==> src/rtl/e203_rst_req_seq.sv <==
// Reset-request sequencer: merges POR, watchdog, debug and software requests into one sys_rst_n pulse.
// Optional sticky cause register guarded by E203_RST_CAUSE_EN.
module e203_rst_req_seq #(
  parameter int RST_PULSE_CYCLES = 16,
  parameter int RELEASE_GAP      = 4,
  parameter int CNT_W            = 5
) (
  input  logic       clk,
  input  logic       rst_n,
  input  logic       wdog_rst_req,
  input  logic       dbg_rst_req,
  input  logic       sw_rst_req,
  input  logic       rst_hold_i,
  input  logic       rst_cause_clr,
  output logic       sys_rst_n,
  output logic       rst_busy,
  output logic [3:0] rst_cause
);

  localparam logic [1:0] S_RUN    = 2'd0;
  localparam logic [1:0] S_ASSERT = 2'd1;
  localparam logic [1:0] S_HOLD   = 2'd2;
  localparam logic [1:0] S_SETTLE = 2'd3;

  localparam logic [CNT_W-1:0] PULSE_LD = CNT_W'(RST_PULSE_CYCLES - 1);
  localparam logic [CNT_W-1:0] GAP_LD   = CNT_W'(RELEASE_GAP - 1);

  logic [1:0]       state;
  logic [1:0]       state_nxt;
  logic [CNT_W-1:0] cnt;
  logic [CNT_W-1:0] cnt_nxt;
  logic             pend;
  logic             pend_nxt;
  logic             req;
  logic             cnt_zero;

  assign req      = wdog_rst_req | dbg_rst_req | sw_rst_req;
  assign cnt_zero = (cnt == '0);

  always_comb begin
    state_nxt = state;
    cnt_nxt   = cnt;
    pend_nxt  = pend;
    unique case (1'b1)
      state == S_RUN: begin
        if (req) begin
          state_nxt = S_ASSERT;
          cnt_nxt   = PULSE_LD;
        end
      end
      state == S_ASSERT: begin
        if (!cnt_zero) begin
          cnt_nxt = cnt - 1'b1;
        end else if (rst_hold_i) begin
          state_nxt = S_HOLD;
        end else begin
          state_nxt = S_SETTLE;
          cnt_nxt   = GAP_LD;
        end
      end
      state == S_HOLD: begin
        if (!rst_hold_i) begin
          state_nxt = S_SETTLE;
          cnt_nxt   = GAP_LD;
        end
      end
      default: begin
        // A request on the last settle cycle counts as pending too
        if (!cnt_zero) begin
          cnt_nxt  = cnt - 1'b1;
          pend_nxt = pend | req;
        end else if (pend | req) begin
          state_nxt = S_ASSERT;
          cnt_nxt   = PULSE_LD;
          pend_nxt  = 1'b0;
        end else begin
          state_nxt = S_RUN;
          pend_nxt  = 1'b0;
        end
      end
    endcase
  end

  always_ff @(posedge clk) begin
    if (!rst_n) begin
      state     <= S_ASSERT;
      cnt       <= PULSE_LD;
      pend      <= 1'b0;
      sys_rst_n <= 1'b0;
      rst_busy  <= 1'b1;
    end else begin
      state     <= state_nxt;
      cnt       <= cnt_nxt;
      pend      <= pend_nxt;
      sys_rst_n <= (state_nxt == S_RUN) || (state_nxt == S_SETTLE);
      rst_busy  <= (state_nxt != S_RUN);
    end
  end

`ifdef E203_RST_CAUSE_EN
  logic [3:0] cause;
  logic [3:0] req_bits;

  assign req_bits = {sw_rst_req, dbg_rst_req, wdog_rst_req, 1'b0};

  // Request bits win over a same-cycle clear
  always_ff @(posedge clk) begin
    if (!rst_n) begin
      cause <= 4'b0001;
    end else if (state == S_RUN) begin
      if (req) begin
        cause <= req_bits;
      end else if (rst_cause_clr) begin
        cause <= 4'b0000;
      end
    end else begin
      cause <= cause | req_bits;
    end
  end

  assign rst_cause = cause;
`else
  logic unused_cause_clr;

  assign unused_cause_clr = rst_cause_clr;
  assign rst_cause        = 4'b0000;
`endif

endmodule
==> config.mk <==
export PLATFORM = ihp-sg13g2
export DESIGN_NAME = e203_rst_req_seq
export DESIGN_NICKNAME = d
export VERILOG_FILES = /design/src/rtl/e203_rst_req_seq.sv
export SDC_FILE = /design/constraint.sdc
export NUM_CORES = 1
export LEC_CHECK = 0
export BUFFER_PORTS_ARGS = -buffer_cell sg13g2_buf_2
export CAP_MARGIN = 20
export CORE_AREA = 25 25 91 94
export CTS_BUF_LIST = sg13g2_buf_8
export CTS_CLUSTER_DIAMETER = 150
export DETAILED_ROUTE_END_ITERATION = 10
export DIE_AREA = 0 0 116 119
export PLACE_DENSITY = 0.41
export SLEW_MARGIN = 15
export SYNTH_ARGS = -nofsm -noshare
export SYNTH_HDL_FRONTEND = slang
export SYNTH_SLANG_ARGS = --single-unit
==> constraint.sdc <==
create_clock -name clk -period 2.2 [get_ports clk]
set_input_delay 0.44 -clock clk [delete_from_list [all_inputs] [get_ports clk]]
set_output_delay 0.44 -clock clk [all_outputs]
set_load 0.1 [all_outputs]
# Yosys cells after proc, flatten, opt, wreduce, memory -nomap -nowiden
# Index checks and enable logic that the tools add are counted.
dict set report classes {
  muxes 14
  n_eq_ne 5
  n_bitwise 3
  reduce_logical 7
  add_sub_neg 1
}
# op count
set ops {}
lappend ops {{$mux W5} 5}
lappend ops {{$pmux W5 S3} 1}
lappend ops {{$mux W2} 4}
lappend ops {{$pmux W2 S3} 1}
lappend ops {{$logic_not A5 Y1} 1}
lappend ops {{$ne A5 B1 Y1 const B} 1}
lappend ops {{$sub A5 B1 Y5 const B} 1}
lappend ops {{$eq A2 B2 Y1 const B} 2}
lappend ops {{$logic_not A2 Y1} 2}
lappend ops {{$mux W1} 3}
lappend ops {{$or A1 B1 Y1} 3}
lappend ops {{$reduce_or A3 Y1} 1}
lappend ops {{$eq A2 B1 Y1 const B} 1}
lappend ops {{$ne A2 B2 Y1 const B} 1}
lappend ops {{$reduce_and A2 Y1} 1}
lappend ops {{$reduce_bool A2 Y1} 1}
lappend ops {{$logic_or A1 B1 Y1} 1}
dict set report word_totals {
  regBits 10
  out_inout_bits 6
  inputBits 7
  wordCells 35
}

# Logic depth before layout (Yosys ltp)
# Gate-level depths: netlist of the first run.
dict set report depth {
  ltp_word 8
  mapped_depth 5
  mapped_depth_nobuf 4
}

# Worst setup path after synthesis of the first run
# Ideal clock, no wire load.
dict set report synth_path {
  path_type {input -> register}
  startpoint {input sw_rst_req}
  endpoint {register cnt[2]}
  setup_time_ps 131
  arrival_ps 979
  path_stages 4
  path_slack_ps 1090
  path_buffers 0
  required_ps 2069
  path_cell_list {or3_2 -> o21ai_1 -> a21o_1 -> nand4_1}
}
dict set report synth_via {
  elab_chain_len 4
  elab_cells_between_ends 5
  cone_classes {eq/ne: 2; bitwise: 2; reduce/logical: 1}
}
# element line
set synth_rtl {}
lappend synth_rtl {{start, declared} 12} ;# input logic sw_rst_req,
lappend synth_rtl {{$or A1 B1 Y1 *} 37} ;# assign req = wdog_rst_req | dbg_rst_req | sw_rst_req;
lappend synth_rtl {{$or A1 B1 Y1} 72} ;# end else if (pend | req) begin
lappend synth_rtl {{$ne A5 B1 Y1 (no source line)} --}
lappend synth_rtl {{$reduce_and A2 Y1 (no source line) *} --}
lappend synth_rtl {{end signal, assigned} 93} ;# cnt <= cnt_nxt;
lappend synth_rtl {{end, declared} 30} ;# logic [CNT_W-1:0] cnt;
# Mark *: on every way between the ends. The rest lies on a longest branch, timed or not.
# A chain may end at the register's enable or synchronous reset.

# Worst setup path after layout of the first run
# Ends and elaborated chain as after synthesis.

==> impl_metrics.env, run 1 <==
export IMPL_outcome="completed"
export IMPL_reg2reg_to="cnt[4]"
export IMPL_rr_worst_depth=5
export IMPL_cp_required_ps=2190
export IMPL_wl_metal3_um=1081
export IMPL_p_per_area_mw_per_mm2=310.0
export IMPL_end_kind="flip-flop"
export IMPL_die_area_mm2=0.01380
export IMPL_hp_class="flip-flop to flip-flop"
export IMPL_multi_input_area_um2=595.1
export IMPL_avgSynthCellArea_um2=14.42
export IMPL_seqCellArea_um2=489.9
export IMPL_slew_violations=0
export IMPL_grt_pass1_wl_um=3477
export IMPL_antenna_cells=0
export IMPL_routed_wl_um=2191
export IMPL_cap_violations=0
export IMPL_rsz0062_at_grt="no"
export IMPL_path_class="input pin to flip-flop"
export IMPL_wire_per_inst_um=22.13
export IMPL_area_growth_syn_to_layout_pct=17.14
export IMPL_first_pass_iters=4
export IMPL_dp_cells=96
export IMPL_cp_endpoint="cnt[2]"
export IMPL_drv_fanout=0
export IMPL_viasPerCell=5.939
export IMPL_tns_ps=0
export IMPL_arrival_ps=1180
export IMPL_tightestPinTransition_ps=216.7
export IMPL_coreArea_mm2=0.004195
export IMPL_instances_no_fill=99
export IMPL_r2r_slack_ps=1110
export IMPL_period_needed_ps=1191
export IMPL_antenna_found_initial=0
export IMPL_cts_setup_buffers=0
export IMPL_gp_congestion=0.4838
export IMPL_wl_metal2_um=1077
export IMPL_cpMaxStageDelayCell="or3_2"
export IMPL_clock_latency_ps=120
export IMPL_wl_metal4_um=32
export IMPL_crit_path_max_fanout=5
export IMPL_drive_above_1_share_pct=13.13
export IMPL_tap_cells=0
export IMPL_vdd_ir_drop_max_uv=4139
export IMPL_rows=17
export IMPL_clk_pin_slew_ps=20
export IMPL_grt_pass1_vias=572
export IMPL_startpoint_type="input pin"
export IMPL_skew_ps=1.005
export IMPL_cts_sinks=10
export IMPL_fin_nets=108
export IMPL_max_stage_delay_ps=220
export IMPL_ys_types=23
export IMPL_cts_buffer_depth=2
export IMPL_synth_cells=80
export IMPL_grt_usage_pct=2.277
export IMPL_drt_iter0_drc=40
export IMPL_cts_root_buf="buf_8"
export IMPL_cts_buffers=3
export IMPL_start_util_pct=27.51
export IMPL_ys_seq_area_share_pct=42.45
export IMPL_post_route_period_util_pct=54.16
export IMPL_num_io_pins=13
export IMPL_fillers=302
export IMPL_post_cts_resized=0
export IMPL_crit_chain="buf_2, or3_2, o21ai_1, a21o_1, nand4_1"
export IMPL_yosysWarnings=1
export IMPL_setup_viol=0
export IMPL_cts_tree="built"
export IMPL_dp_hpwl_um=1775
export IMPL_ant_nets=0
export IMPL_max_freq_ghz=0.8393
export IMPL_hold_buffers=0
export IMPL_port_buffers=7
export IMPL_timing_hold_ws_ps=305.7
export IMPL_finalHoldViolCount=0
export IMPL_cts_htree_levels=1
export IMPL_drc=0
export IMPL_via_count=588
export IMPL_layout_common_cells="10 x dfrbpq_1, 10 x tiehi, 9 x nor2_1, 9 x o21ai_1, 7 x buf_2"
export IMPL_die_w_um=116
export IMPL_die_y_um=119
export IMPL_grt_max_degree=9
export IMPL_r2r_start="state[0]"
export IMPL_p_leak_nw=178.2
export IMPL_netlist_area_mm2=0.001154
export IMPL_crit_start="sw_rst_req"
export IMPL_overflow=0
export IMPL_slew_headroom_pct=91.36
export IMPL_ys_seq_elements=10
state kept, by name, indices dropped and copies added (netlist names):
signal / cells
cnt: 5
sys_rst_n: 1
state: 2
pend: 1
rst_busy: 1
worst max-delay path, delay by kind of cell:
kind            cells  cell delay, ps
compound gates      2             370
simple gates        2             310
buf+inv             1              60
power by group:
part / total, mW / switching (mW) / internal (mW)
clock network: 0.146 / 0.0454 / 0.100
registers: 0.241 / 0.00390 / 0.238
logic: 0.0318 / 0.0234 / 0.00836
total: 0.419 / 0.0727 / 0.346
stage by stage:
step | setup slack, ps | power (mW) | util (%) | area (µm²)
5_1_grt | 934.1 | 0.4356 | 32.22 | 1352
6_report | 1009 | 0.4190 | 32.22 | 1352
3_3_place_gp | 855.8 | 0.2742 | 30.54 | 1281
3_5_place_dp | 870.3 | 0.2742 | 30.54 | 1281
4_1_cts | 995.8 | 0.4240 | 32.22 | 1352
2_1_floorplan | 1090 | 0.2678 | - | 1241
cell type report:
type | instances | area share, %
clock buffer | 3 | 5.235
inverter | 3 | 1.208
multi-input combinational | 60 | 44.03
sequential | 10 | 36.24
tie | 14 | 7.517
timing repair buffer | 9 | 5.772
Yosys cell counts (all sizes together):
library cell  instances  area share (%)
o21ai                 9             7.1
or4                   1             1.3
or3                   1             1.3
tielo                 1            0.63
tiehi                 1            0.63
and2                  2             1.6
nand4                 2             1.9
a21o                  5             5.5
nand2b                3             2.4
nor3                  4             3.1
or2                   3             2.4
nand3                 3             2.4
nand2                 5             3.1
nor2                  9             5.7
xor2                  1             1.3
buf                   5             3.3
dfrbpq               10              42
a21oi                 5             3.9
inv                   3             1.4
nand3b                2             2.2
nor4                  5             6.6
kinds of logic (layout without fill, tap and decap cells):
group / count (synthesis) / in the layout / share of synthesized area (%)
AND/OR/NAND/NOR: 40 / 40 / 33.81
AO/OA/AOI/OAI: 19 / 19 / 16.51
buffers and inverters: 8 / 15 / 4.717
flip-flops: 10 / 10 / 42.45
XOR/XNOR: 1 / 1 / 1.258
other: 2 / 14 / 1.258
worst min path at each step:
| stage | start | end | slack (ps) | cells past startpoint |
|---|---|---|---|---|
| floorplan | cnt[4] | cnt[4] | 280 | 2 |
| global placement | pend | pend | 300 | 2 |
| detailed placement | pend | pend | 300 | 2 |
| CTS | pend | pend | 310 | 2 |
| global route | pend | pend | 330 | 2 |
| finish | pend | pend | 310 | 2 |
layer usage:
layer | track usage [%] | up-vias | part of all wire (%)
Metal3 | 4.090 | 15 | 49
Metal4 | 0 | 0 | 1.5
Metal2 | 5.131 | 258 | 49
Metal5 | 0 | - | 0
Metal1 | - | 315 | -
Power figures use the tool's default switching activity.
==> inputs of run 2 (changes only) <==
==> constraint.sdc (replaced) <==
create_clock -name clk -period 1.2 [get_ports clk]
set_input_delay 0.24 -clock clk [delete_from_list [all_inputs] [get_ports clk]]
set_output_delay 0.24 -clock clk [all_outputs]
set_load 0.1 [all_outputs]
==> run 2 against run 1 <==
Effect of this change:
- register-to-register slack worse by 940 ps
- clock power is 90% higher
- die area stayed put
- combinational power is 81% higher
- count of clock-buffer cells in the layout stayed put
- cell count is 1.0% higher
- final area is 0.54% higher
- core utilization is 0.17 points higher
- worst hold slack better by 9.5 ps
- highest routed layer unchanged
==> impl_metrics.env, run 2 (synthesis gave the netlist of run 1 again) <==
export IMPL_outcome="completed"
export IMPL_drc=0
export IMPL_p_leak_nw=176.7
export IMPL_rows=17
export IMPL_grt_pass1_wl_um=3758
export IMPL_antenna_found_initial=0
export IMPL_rsz0062_at_grt="no"
export IMPL_clk_pin_slew_ps=30
export IMPL_slew_headroom_pct=91.32
export IMPL_grt_usage_pct=2.503
export IMPL_design_area_mm2=0.001359
export IMPL_path_common_cell="nor4_2"
export IMPL_fin_nets=109
export IMPL_r2r_slack_ps=170
export IMPL_r2r_start="cnt[0]"
export IMPL_antenna_cells=0
export IMPL_hold_end="cnt[0]"
export IMPL_gp_congestion=0.4797
export IMPL_cp_required_ps=1200
export IMPL_end_kind="flip-flop"
export IMPL_die_y_um=119
export IMPL_place_area_mm2=0.001288
export IMPL_finalHoldViolCount=0
export IMPL_timing_hold_ws_ps=315.2
export IMPL_die_area_mm2=0.01380
export IMPL_largest_reg_flops=5
export IMPL_slew_violations=0
export IMPL_crit_chain="nor4_2, nand2b_1, nor4_2, o21ai_1"
export IMPL_dp_cells=97
export IMPL_hold_buffers=0
export IMPL_wire_per_inst_um=23.30
export IMPL_tns_ps=0
export IMPL_cts_buffers=3
export IMPL_tightestPinTransition_ps=217.8
export IMPL_overflow=0
export IMPL_cap_violations=0
export IMPL_tap_cells=0
export IMPL_reg2reg_to="cnt[1]"
export IMPL_hp_class="input pin to flip-flop"
export IMPL_drt_iter0_drc=127
export IMPL_vdd_ir_drop_max_uv=3043
export IMPL_drv_fanout=0
export IMPL_clock_latency_ps=130
export IMPL_post_cts_resized=0
export IMPL_grt_max_degree=9
export IMPL_regMostFlops="cnt"
export IMPL_cts_sinks=10
export IMPL_skew_ps=3.156
export IMPL_cts_root_buf="buf_8"
export IMPL_top_regs="cnt x5, state x2"
export IMPL_max_freq_ghz=0.9746
export IMPL_instances_no_fill=100
export IMPL_coreArea_mm2=0.004195
export IMPL_viasPerCell=5.790
export IMPL_post_route_period_util_pct=85.50
export IMPL_layout_common_cells="10 x dfrbpq_1, 10 x tiehi, 9 x nor2_1, 9 x o21ai_1, 7 x buf_2"
export IMPL_first_pass_iters=4
export IMPL_cts_buffer_depth=2
export IMPL_arrival_ps=1030
export IMPL_setup_viol=0
export IMPL_grt_pass1_vias=578
export IMPL_num_io_pins=13
export IMPL_ant_nets=0
export IMPL_crit_path_max_fanout=8
export IMPL_worstHoldStart="rst_n"
export IMPL_period_needed_ps=1026
export IMPL_routed_wl_um=2330
export IMPL_max_stage_delay_ps=230
export IMPL_start_util_pct=27.51
export IMPL_hold_depth=2
export IMPL_cpMaxStageDelayCell="dfrbpq_1"
export IMPL_cts_htree_levels=1
export IMPL_cts_setup_buffers=0
export IMPL_drive_above_1_share_pct=13.00
export IMPL_p_per_area_mw_per_mm2=571.6
export IMPL_fillers=304
export IMPL_rr_worst_depth=4
export IMPL_area_growth_syn_to_layout_pct=17.77
export IMPL_via_count=579
export IMPL_cts_tree="built"
export IMPL_port_buffers=7
export IMPL_path_class="flip-flop to flip-flop"
export IMPL_die_w_um=116
export IMPL_startpoint_type="flip-flop"
export IMPL_dp_hpwl_um=1881
-- run 2: power by group --
group / switching (mW) / internal (mW) / total (mW)
Clock: 0.0923 / 0.184 / 0.277
Combinational: 0.0423 / 0.0153 / 0.0576
Sequential: 0.00727 / 0.435 / 0.443
Total: 0.142 / 0.635 / 0.777
-- run 2: area by class of cell --
type	count	area [µm²]	share of cell area, %
clock buffers	3	70.76	5.207
inverters	3	16.33	1.202
multi-input cells	60	595.1	43.79
flip-flops and latches	10	489.9	36.05
tie cells	14	101.6	7.477
repair buffers	10	85.28	6.275
-- run 2: worst max-delay path: cells and delay by family (launching register included) --
kind / cells / cell delay, ps
DFF: 1 / 230
AOI/OAI and AO/OA: 1 / 100
and+or+nand+nor: 3 / 560
-- run 2: routing by layer --
metal / up-vias / global-route usage [%] / wire, µm
Metal4: 0 / 0 / 64
Metal5: - / 0 / 0
Metal3: 19 / 3.989 / 1087
Metal2: 247 / 6.320 / 1178
Metal1: 313 / - / -
-- run 2: through the flow --
step / util, % / power, mW / worst slack (ps)
floorplan: - / 0.4910 / 289.5
global placement: 30.71 / 0.5022 / 88.28
detailed placement: 30.71 / 0.5027 / 123.3
CTS: 32.40 / 0.7830 / 165.8
global route: 32.40 / 0.8066 / 55.68
finish: 32.40 / 0.7768 / 174.0
-- run 2: worst max-delay path by stage --
stage	from	to	slack [ps]	depth (start not counted)
final	cnt[0]	cnt[1]	170	4
after global routing	cnt[0]	cnt[0]	60	4
after CTS	cnt[0]	cnt[1]	170	4
after detailed placement	sw_rst_req	state[0]	120	5
after global placement	sw_rst_req	cnt[2]	90	5
after floorplan	sw_rst_req	cnt[2]	290	4
